<file path="config.mk">
export PLATFORM = asap7
export DESIGN_NAME = dmem_wbuf
export DESIGN_NICKNAME = d
export VERILOG_FILES = /design/src/rtl/dmem_wbuf.sv
export SDC_FILE = /design/constraint.sdc
export NUM_CORES = 1
export LEC_CHECK = 0
export ABC_CLOCK_PERIOD_IN_PS = 720
export BUFFER_PORTS_ARGS = -buffer_cell BUFx4_ASAP7_75t_R
export CAP_MARGIN = 10
export CORE_ASPECT_RATIO = 1.75
export CORE_UTILIZATION = 40
export CORNER = TC
export CTS_CLUSTER_DIAMETER = 50
export DETAILED_ROUTE_END_ITERATION = 10
export GPL_ROUTABILITY_DRIVEN = 0
export PLACE_DENSITY = 0.57
export SETUP_SLACK_MARGIN = 20.0
export SYNTH_ARGS = -nofsm -noshare
export SYNTH_HDL_FRONTEND = slang
export SYNTH_SLANG_ARGS = --single-unit
</file>
<file path="constraint.sdc">
# times in ps, capacitances in fF
create_clock -name clk -period 720 [get_ports clk]
set_input_delay 72 -clock clk [delete_from_list [all_inputs] [get_ports clk]]
set_output_delay 72 -clock clk [all_outputs]
set_load 1 [all_outputs]
</file>
<file path="src/rtl/dmem_wbuf.sv">
// Posted-store write buffer between the CPU data port and dmem, with store-to-load forwarding.
// Optional store coalescing into buffered entries is enabled by defining WBUF_COALESCE_EN.
module dmem_wbuf #(
    parameter int DEPTH = 4,
    parameter int DW    = 32,
    parameter int AW    = 32
) (
    input  logic          clk,
    input  logic          reset,
    input  logic [AW-1:0] memAddr,
    input  logic [DW-1:0] memWriteData,
    input  logic          MemWrite,
    input  logic          MemRead,
    output logic [DW-1:0] memReadData,
    output logic          stall,
    output logic [AW-1:0] dmAddr,
    output logic [DW-1:0] dmWriteData,
    output logic          dmWrite,
    output logic          dmRead,
    input  logic [DW-1:0] dmReadData
);
    localparam int PW = $clog2(DEPTH);
    localparam logic [PW:0] FULL_COUNT = (PW+1)'(DEPTH);

    logic          valid_r [DEPTH];
    logic [AW-3:0] waddr_r [DEPTH];
    logic [DW-1:0] wdata_r [DEPTH];
    logic [PW-1:0] head_r;
    logic [PW-1:0] tail_r;
    logic [PW:0]   count;

    logic          full_s;
    logic          empty_s;
    logic          match_s;
    logic [PW-1:0] match_idx_s;
    logic          drain_s;
    logic          coalesce_s;
    logic          push_s;

    assign full_s  = (count == FULL_COUNT);
    assign empty_s = (count == {(PW+1){1'b0}});

    // Walk oldest to youngest so the last hit found is the youngest matching entry.
    always_comb begin
        logic [PW-1:0] idx;
        logic          hit;
        match_s     = 1'b0;
        match_idx_s = head_r;
        for (int i = 0; i < DEPTH; i++) begin
            idx         = head_r + PW'(i);
            hit         = valid_r[idx] && (waddr_r[idx] == memAddr[AW-1:2]);
            match_idx_s = hit ? idx : match_idx_s;
            match_s     = match_s | hit;
        end
    end

    // Drain, accept and stall decisions, plus the dmem/CPU-facing datapath.
    always_comb begin
        drain_s = !reset && !empty_s && !MemRead && (!MemWrite || full_s);
`ifdef WBUF_COALESCE_EN
        // The head entry is leaving this cycle, so a store aimed at it must retry.
        coalesce_s = !reset && MemWrite && match_s && !(drain_s && (match_idx_s == head_r));
`else
        coalesce_s = 1'b0;
`endif
        push_s      = !reset && MemWrite && !coalesce_s && !full_s;
        stall       = !reset && MemWrite && !coalesce_s && full_s;
        dmWrite     = drain_s;
        dmRead      = !reset && MemRead;
        dmAddr      = MemRead ? memAddr : {waddr_r[head_r], 2'b00};
        dmWriteData = wdata_r[head_r];
        memReadData = reset ? {DW{1'b0}}
                    : ((MemRead && match_s) ? wdata_r[match_idx_s] : dmReadData);
    end

    // Pointer, occupancy and valid-bit state; reset discards any pending stores.
    always_ff @(posedge clk) begin
        if (reset) begin
            head_r <= {PW{1'b0}};
            tail_r <= {PW{1'b0}};
            count  <= {(PW+1){1'b0}};
            for (int i = 0; i < DEPTH; i++) begin
                valid_r[i] <= 1'b0;
            end
        end else begin
            if (push_s) begin
                valid_r[tail_r] <= 1'b1;
                tail_r          <= tail_r + {{(PW-1){1'b0}}, 1'b1};
            end
            if (drain_s) begin
                valid_r[head_r] <= 1'b0;
                head_r          <= head_r + {{(PW-1){1'b0}}, 1'b1};
            end
            count <= count + (PW+1)'(push_s) - (PW+1)'(drain_s);
        end
    end

    // Entry payload; qualified by valid bits, so it needs no reset.
    always_ff @(posedge clk) begin
        if (push_s) begin
            waddr_r[tail_r] <= memAddr[AW-1:2];
            wdata_r[tail_r] <= memWriteData;
        end
        if (coalesce_s) begin
            wdata_r[match_idx_s] <= memWriteData;
        end
    end
endmodule

</file>
==> results of run 1 <==
## sequential cells by signal, summed over array words and instances (netlist names), named ones only
register and count:
wdata_r 128, count 3, waddr_r 120, head_r 2
tail_r 2, valid_r 4
## power by group through the flow
stage	clock network (mW)	logic (mW)	registers, mW
floorplan	0	1.41	0.978
global placement	0	1.69	1.02
detailed placement	0	1.70	1.02
CTS	0.349	1.74	1.00
global route	0.361	1.82	1.02
finish	0.343	1.76	1.00
## final timing paths
check                          to  cells past startpoint  slack, ps        startpoint
setup / recovery  memReadData[28]                     15        -41         head_r[1]
setup reg to reg    waddr_r[0][8]                      7        253          count[1]
hold / removal     wdata_r[2][11]                      2         13  memWriteData[11]
hold reg to reg    wdata_r[0][30]                      2         72    wdata_r[0][30]
## layout make-up
type                       instances  area, um2  share of cell area (%)
multi-input combinational       2153        218                    61.6
sequential                       261       76.2                    21.6
timing repair buffer             295       35.2                    9.97
inverter                         212       9.67                    2.74
tap                              276       8.05                    2.28
clock buffer                      23       6.25                    1.77
clock inverter                     2      0.219                  0.0619
## synthesized netlist by cell type (34+ instances only)
| master | instances |
|---|---|
| AND2x2 | 182 |
| AND3x1 | 36 |
| AND4x1 | 50 |
| AO21x1 | 497 |
| AO22x1 | 49 |
| BUFx2 | 205 |
| DFFHQNx1 | 261 |
| INVx1 | 211 |
| NAND2x1 | 292 |
| NOR2x1 | 354 |
| OA211x2 | 113 |
| OA21x2 | 121 |
| OR3x1 | 102 |
| OR5x1 | 34 |
| XNOR2x2 | 60 |
## routing by layer
layer	up-vias	wire length, um	GRT usage (%)
M4	314	770	2.12
M3	1637	5540	29.6
M2	14559	3210	23.7
M6	6	1	0.0133
M1	9999	-	-
M5	6	706	5.66
M7	-	31	0.333
## kinds of logic after synthesis
group / synth area share (%)
DFF: 23.8
buffers and inverters: 8.74
AOI/OAI and AO/OA: 31.6
adders and majority gates: 0.0637
xor gates and xnor gates: 3.05
and+or+nand+nor: 32.8
## repair_timing
action / in CTS / in global routing
endpoints found under the setup margin: 32 / 32
endpoints found under the hold margin: 0 / 0
gates cloned: 13 / 2
resized for setup: 89 / 17
pin swaps: 11 / 11
setup buffers: 15 / 1
==> results.md, run 1 <==
- Outcome: finished with violations
- Failing checks: setup timing
- Final setup fails: 32
- Critical path's top delay family: simple AND/OR/NAND/NOR gates
- Most frequent cells in the layout: AO21x1, NOR2x1, NAND2x1
- Fin util: 44.5%
- Final Net Count: 3,040
- ANT cells: 0
- Fraction of registers with async set/reset: 0%
- Clock sink count: 261
- CP max FO: 46
- Worst Setup Start Kind: flop
- Seq/Total Area, Yosys: 23.8%
- Cell accounting for the most synthesized area: DFFHQNx1
- Crit-path cells: BUFx6f -> BUFx12f -> OA211x2 -> OR3x1 -> AO221x1 -> OR5x1 -> OR5x1 -> AO211x2 -> AND2x6 -> BUFx6f -> OR3x1 -> AND4x1 -> AO31x2 -> OA21x2 -> BUFx4
- Root Driver: BUFx8
- Power after layout: 3.11 mW
- Count of hold-fix buffers inserted at cts: 0
- Slowest-stage cell, CP: DFFHQNx3
- Post-DRT Antenna Nets: 0
- Die X: 23.4 um
- Crit path kind: reg2out
- Final Non-Filler Cells: 3,222
- Slew headroom: 26.1%
- Leak Pwr: 315 nW
- Worst path max stage delay: 69 ps
- Syn. warnings: 1
- Fin area: 353 um2
- Placed Cells: 3,165
- Number of port buffers: 198
- Max cap viols: 0
- Final hold vios: 0
- WP buf/inv: 4
- Mapped Cells: 2,866
- Die Y: 39.4 um
- Post-Route WL: 10,300 um
- Syn Nets: 2,967
- Fin Hold WS: 12.6 ps
- Mean post-synth cell area: 0.112 um2
- Synth Cell Area: 320 um2
- Final worst-path cycle share: 106%
- Largest cells by area after synthesis: DFFHQNx1, AO21x1, NOR2x1
- CTS Buf Count: 16
- Top cell type's share of synthesized area: 23.8%
- Largest net degree at the start of global routing: 98
- DR pass1 iterations: 4
- F_max: 1.31 GHz
- Clk slew on worst S/H paths: 18 ps
- H-Tree Depth: 1
- First-pass GRT wire length: 14,600 um
- Required time worst endpoint: 648 ps
- Sequential share of power: 32.3%
- Switch share: 39.6%
- Clk pwr share: 11.0%
- Hpwl dp: 7530 um
- # fillers: 4,107
- Max Root-Sink Buffers: 3
- Distinct cells, synth: 42
- CTS tree: built
- VDD IR max: 3.11 mV
- Core box area: 795 um2
- Total grt overflow: 0
- Main synth FF type: DFFHQNx1
- Die footprint: 922 um2
- CP arrival: 689 ps
- RSZ-0062 raised after global routing: yes
- Drt drc: 0
- Pins Over Slew Limit: 0
- Net Sw Power: 1.23 mW
- Hold WC Path Type: in2reg
- Worst setup EP type: output port
- WL/cell: 3.18 um
- FP Rows: 138
- Fraction of layout cells with a size suffix above 1: 31.1%
- Post-place instance area: 338 um2
- Pre-CTS setup slack: 33.6 ps
- Combinational share of power: 56.7%
- Slew @ Worst Pin: 237 ps
- Vias/cell: 8.23
- Area Overhead vs Synth: 10.3%
- PwrDens: 8800 nW/um2
- Starting Density: 40.3%
- #FFs+latches synth: 261
- Setup TNS: -1220 ps
- Clock Latency Late Sink: 89 ps
- Commonest non-fill, non-tap cell in the layout: AO21x1
- Iteration-0 DRC Markers: 575
- Vias post-DR: 26,521
- GRT Total Usage: 12.7%
- Top-Level Pins: 199
- Setup ws final: -40.8 ps
- Final min period: 761 ps
- Pint: 1.88 mW
- Vias in the first global route: 23,795
- Setup Skew: 7.02 ps
Power figures use the tool's default switching activity.
==> inputs of run 2 (changes only) <==
- GPL_TIMING_DRIVEN: not set -> 0
==> results.md, run 2 (synthesized netlist as in run 1, its figures left out) <==
- Outcome: finished with violations
- Most frequent cells in the layout: AO21x1, NOR2x1, NAND2x1
- Largest registers: wdata_r: 128 flops, waddr_r: 120 flops, valid_r: 4 flops
- Top-Level Pins: 199 (unchanged)
- Number of port buffers: 187 (-5.6%)
- Final setup fails: 32 (unchanged)
- Die X: 23.4 um (unchanged)
- Clock Latency Late Sink: 93 ps (+4 ps)
- Slew headroom: 66.9% (+41 points)
- Total grt overflow: 0 (unchanged)
- RR Startpoint: count[1]
- Hold_sp: memAddr[11]
- F_max: 1.32 GHz (about the same)
- Hold path cells: 2 (unchanged)
- H-Tree Depth: 1 (unchanged)
- RSZ-0062 raised after global routing: yes
- Largest Register: wdata_r
- Core box area: 795 um2 (unchanged)
- M4 WL: 1210 um (+57%)
- Fin util: 45.6% (+1.1 points)
- Clk slew on worst S/H paths: 22 ps (+4 ps)
- Hold EP: waddr_r[2][9]
- First-pass GRT wire length: 18,100 um (+24%)
- Worst path max stage delay: 55 ps (-14 ps)
- Worst Setup Start Kind: flop
- Iteration-0 DRC Markers: 880 (+53%)
- Clock sink count: 261 (unchanged)
- Drt drc: 0 (unchanged)
- FP Rows: 138 (unchanged)
- Post-place instance area: 347 um2 (+2.9%)
- # fillers: 4,220 (+2.8%)
- PwrDens: 8860 nW/um2 (+0.68%)
- Vias post-DR: 29,375 (+11%)
- Pins Over Slew Limit: 0 (unchanged)
- Die footprint: 922 um2 (unchanged)
- Die Y: 39.4 um (unchanged)
- Count of hold-fix buffers inserted at cts: 0 (unchanged)
- Root Driver: BUFx8
- Max cap viols: 0 (unchanged)
- WP buf/inv: 5 (+1)
- Crit path kind: reg2out
- Setup TNS: -1114 ps (+107 ps)
- Final worst-path cycle share: 106% (about the same)
- Setup ws final: -40.1 ps (+0.725 ps)
- M3 WL: 7080 um (+28%)
- Post-Route WL: 13,600 um (+32%)
- Vias in the first global route: 26,101 (+9.7%)
- CP arrival: 688 ps (about the same)
- Starting Density: 40.3% (unchanged)
- CTS Buf Count: 16 (unchanged)
- WL/cell: 4.01 um (+26%)
- Hpwl dp: 10,800 um (+44%)
- Setup Skew: 10.7 ps (+3.65 ps)
- Most Frequent Cell on Critical Path: BUFx6f
- Post-DRT Antenna Nets: 0 (unchanged)
- Max Root-Sink Buffers: 3 (unchanged)
- Worst path depth: 17 (+2)
- Routed M2 length: 3610 um (+12%)
- Critical path's top delay family: compound AO/OA/AOI/OAI gates
- FF-to-FF path depth: 9 (+2)
- R2r endpoint: waddr_r[2][26]
- Crit-path cells: BUFx6f -> BUFx12f -> BUFx3 -> NAND2x1 -> OA211x2 -> AO21x1 -> OR5x1 -> OR4x1 -> NOR2x1 -> AO32x1 -> OA22x2 -> XNOR2x2 -> BUFx6f -> AND4x1 -> AO31x2 -> OA21x2 -> BUFx4
- Final hold vios: 0 (unchanged)
- Pre-CTS setup slack: 8.50 ps (-25.1 ps)
- Area Overhead vs Synth: 13.1%
- Final min period: 760 ps (-0.725 ps)
- VDD IR max: 3.31 mV (+6.5%)
- Hold WC Path Type: in2reg
- ANT cells: 0 (unchanged)
- Max FFs per register: 128 (unchanged)
- Leak Pwr: 324 nW (+2.9%)
- Commonest non-fill, non-tap cell in the layout: AO21x1
- CP max FO: 10 (-78%)
- Vias/cell: 8.69 (+5.6%)
- Required time worst endpoint: 648 ps (about the same)
- Fin Hold WS: 9.99 ps (-2.63 ps)
- Worst setup EP type: output port
- Largest net degree at the start of global routing: 25 (-74%)
- Slew @ Worst Pin: 106 ps (-131 ps)
- Final Net Count: 3,194 (+5.1%)
- Fin area: 362 um2 (+2.5%)
- GRT Total Usage: 16.8% (+4.1 points)
- R2R Setup Slk: 302 ps (+49 ps)
- Failing checks: setup timing
- CTS tree: built
- Slowest-stage cell, CP: DFFHQNx1
- DR pass1 iterations: 4 (unchanged)
- Fraction of layout cells with a size suffix above 1: 34.2% (+3.1 points)
-- run 2: area by class of cell --
type,instances,area [um2],share of cell area [%]
buffer,241,23.2,6.39
clock buffer,23,6.21,1.71
clock inverter,5,0.904,0.249
inverter,212,9.35,2.58
multi-input combinational,2153,217,60.0
sequential,261,76.1,21.0
tap,276,8.05,2.22
timing repair buffer,208,21.2,5.86
-- run 2: repair_timing --
item / 4_1_cts / 5_1_grt
endpoints found under the setup margin: 32 / 32
pin swaps: 11 / 4
setup buffers: 13 / 2
cloned: 7 / 0
hold endpoints to repair: 0 / 0
gates resized for setup: 169 / 17
-- run 2: report_power, final --
group / internal (mW) / switching (mW) / leakage, nW
clock network: 0.185 / 0.166 / 10.3
logic: 0.950 / 0.901 / 255
registers: 0.753 / 0.254 / 59.0
total: 1.89 / 1.32 / 324
-- run 2: layer usage --
| layer | vias up | GRT usage [%] | share of wire (%) |
|---|---|---|---|
| M5 | 23 | 12.2 | 12 |
| M2 | 15892 | 27.7 | 27 |
| M3 | 2451 | 38.3 | 52 |
| M4 | 682 | 3.17 | 8.9 |
| M6 | 17 | 0.00666 | 0.044 |
| M1 | 10310 | - | - |
| M7 | - | 0.482 | 0.38 |
-- run 2: through the flow --
stage                     power [mW]  std cells
after floorplan                 2.38       2866
after global placement          2.77       3329
after detailed placement        2.79       3329
after CTS                       3.17       3377
after global routing            3.27       3379
final                           3.21       3379
-- run 2: how the worst max path moves through the flow --
stage,start,endpoint,slack [ps]
after floorplan,head_r[0],memReadData[30],145
after global placement,head_r[1],memReadData[6],8
after detailed placement,head_r[1],memReadData[6],9
after CTS,head_r[1],memReadData[6],-28
after global routing,head_r[0],memReadData[6],-43
final,head_r[0],memReadData[6],-40
==> inputs of run 3 (changes only) <==
- CORE_UTILIZATION: 40 -> 45
- PLACE_DENSITY: 0.57 -> 0.63
==> results.md, run 3 (synthesized netlist as in run 1, its figures left out) <==
- Vias post-DR: 29,559 (+0.63%)
- Final Net Count: 3,209 (+0.47%)
- Max Root-Sink Buffers: 3 (unchanged)
- Clock Latency Late Sink: 91 ps (-2 ps)
- FP Rows: 130 (-5.8%)
- R2R Setup Slk: 314 ps (+12 ps)
- Hold EP: wdata_r[0][1]
- H-Tree Depth: 1 (unchanged)
- R2r endpoint: waddr_r[3][24]
- Final worst-path cycle share: 105% (-0.48 points)
- Hold WC Path Type: in2reg
- Worst Setup Start Kind: flop
- Required time worst endpoint: 648 ps (about the same)
- Area Overhead vs Synth: 13.5%
- Final hold vios: 0 (unchanged)
- Fin util: 51.4% (+5.8 points)
- Die Y: 37.3 um (-5.4%)
- Hold_sp: memWriteData[1]
- Power after layout: 3.24 mW (+0.84%)
- GRT Total Usage: 18.4% (+1.6 points)
- Clock sink count: 261 (unchanged)
- Failing checks: setup timing
- Largest net degree at the start of global routing: 26 (+4.0%)
- VDD IR max: 2.50 mV (-24%)
- CTS tree: built
- Critical Path Start: head_r[0]
- Outcome: finished with violations
- Fraction of layout cells with a size suffix above 1: 34.5% (+0.30 points)
- F_max: 1.32 GHz (+0.45%)
- Crit path kind: reg2out
- Die X: 22.2 um (-5.2%)
- Setup Skew: 9.26 ps (-1.41 ps)
- First-pass GRT wire length: 17,600 um (-2.8%)
- Post-DRT Antenna Nets: 0 (unchanged)
- Clk slew on worst S/H paths: 22 ps (about the same)
- PwrDens: 8910 nW/um2 (+0.52%)
- Max cap viols: 0 (unchanged)
- CTS Buf Count: 16 (unchanged)
- Drt drc: 0 (unchanged)
- Max FFs per register: 128 (unchanged)
- CP max FO: 10 (unchanged)
- Number of port buffers: 187 (unchanged)
- Final setup fails: 32 (unchanged)
- Setup ws final: -36.6 ps (+3.43 ps)
- Hpwl dp: 10,400 um (-4.2%)
- ANT cells: 0 (unchanged)
- CP arrival: 685 ps (-3 ps)
- Core box area: 707 um2 (-11%)
- Hold path cells: 2 (unchanged)
- Count of hold-fix buffers inserted at cts: 0 (unchanged)
- Pins Over Slew Limit: 0 (unchanged)
- Final min period: 757 ps (-3.43 ps)
- Top-Level Pins: 199 (unchanged)
- Iteration-0 DRC Markers: 668 (-24%)
- RR Startpoint: count[1]
- Vias in the first global route: 26,289 (+0.72%)
- WL/cell: 3.89 um (-2.9%)
- FF-to-FF path depth: 9 (unchanged)
- Leak Pwr: 327 nW (+0.95%)
- Commonest non-fill, non-tap cell in the layout: AO21x1
- DR pass1 iterations: 4 (unchanged)
- Slew headroom: 63.5% (-3.5 points)
- Die footprint: 827 um2 (-10%)
- Starting Density: 45.3% (+5.0 points)
- Slew @ Worst Pin: 117 ps (+11.1 ps)
- RSZ-0062 raised after global routing: yes
- Largest registers: wdata_r: 128 flops, waddr_r: 120 flops, valid_r: 4 flops
- Root Driver: BUFx8
- Largest Register: wdata_r
- Worst setup EP type: output port
- Most frequent cells in the layout: AO21x1, NOR2x1, NAND2x1
- # fillers: 3,896 (-7.7%)
- Post-Route WL: 13,200 um (-3.0%)
- Total grt overflow: 0 (unchanged)
- Vias/cell: 8.75 (+0.69%)
-- run 3: cell types whose count changed in the layout (fill, tap and decap cells not counted), moves of 2 or more --
| cell | delta |
|---|---|
| AO22x1 | -2 |
| BUFx3 | +12 |
| BUFx6f | -13 |
| INVx3 | -2 |
| BUFx2 | +6 |
| BUFx24 | +2 |
| AO22x2 | +2 |
| BUFx4f | +5 |
| BUFx12f | +3 |
| INVx5 | +2 |
-- run 3: how the worst max path moves through the flow --
| stage | end | slack (ps) | depth (start not counted) |
|---|---|---|---|
| 2_1_floorplan | memReadData[30] | 145 | 16 |
| 3_3_place_gp | memReadData[8] | 22 | 16 |
| 3_5_place_dp | memReadData[7] | 21 | 16 |
| 4_1_cts | memReadData[7] | -25 | 16 |
| 5_1_grt | memReadData[28] | -43 | 16 |
| 6_report | memReadData[1] | -37 | 16 |
-- run 3: report_power, final --
| group | switching, mW | total, mW | internal [mW] | leakage (nW) |
|---|---|---|---|---|
| Sequential | 0.253 | 1.01 | 0.753 | 58.9 |
| Combinational | 0.898 | 1.85 | 0.957 | 257 |
| Clock | 0.169 | 0.377 | 0.208 | 11.5 |
-- run 3: what timing repair did --
| action | 4_1_cts | 5_1_grt |
|---|---|---|
| pin swaps | 15 | 10 |
| cloned | 12 | 0 |
| setup buffers | 14 | 11 |
| resized for setup | 162 | 19 |
| setup endpoints to repair | 32 | 32 |
-- run 3: critical path, stage by stage, from the launching register on --
cell and delay [ps]:
DFFHQNx1 55, BUFx6f 27, BUFx3 36, NAND2x1 19, OA211x2 40, AO21x1 30, OR5x1 51, OR4x1 39
OR5x1 60, NOR3x1 18, OA22x2 27, XNOR2x2 44, BUFx4f 32, AND4x1 32, AO31x2 28, OA21x2 21
BUFx4 23
-- run 3: layout make-up --
type                       instances  area, um2  area share (%)
inverter                         212       9.37            2.58
multi-input combinational       2153        217            59.8
sequential                       261       76.1            20.9
clock buffer                      23       6.85            1.89
clock inverter                     4      0.700           0.193
tap                              260       7.58            2.09
timing repair buffer             223       22.6            6.21
buffer                           241       23.0            6.33
-- run 3: routing by layer --
layer	track usage [%]	vias up	wire [um]
M4	3.96	820	1280
M3	40.1	2590	6600
M6	0.177	33	30
M1	-	10338	-
M2	30.0	15726	3410
M5	14.1	52	1650
M7	2.00	-	177
-- run 3: through the flow --
stage	hold WS, ps	setup slack, ps	area (um2)	setup TNS (ps)	instances
6_report	10.7	-36.6	363	-1047	3377
5_1_grt	5.55	-42.8	363	-1265	3377
4_1_cts	7.96	-25.4	362	-737	3366
3_5_place_dp	72.0	21.5	347	0	3313
3_3_place_gp	72.3	22.0	347	0	3313
2_1_floorplan	69.8	145	320	0	2866
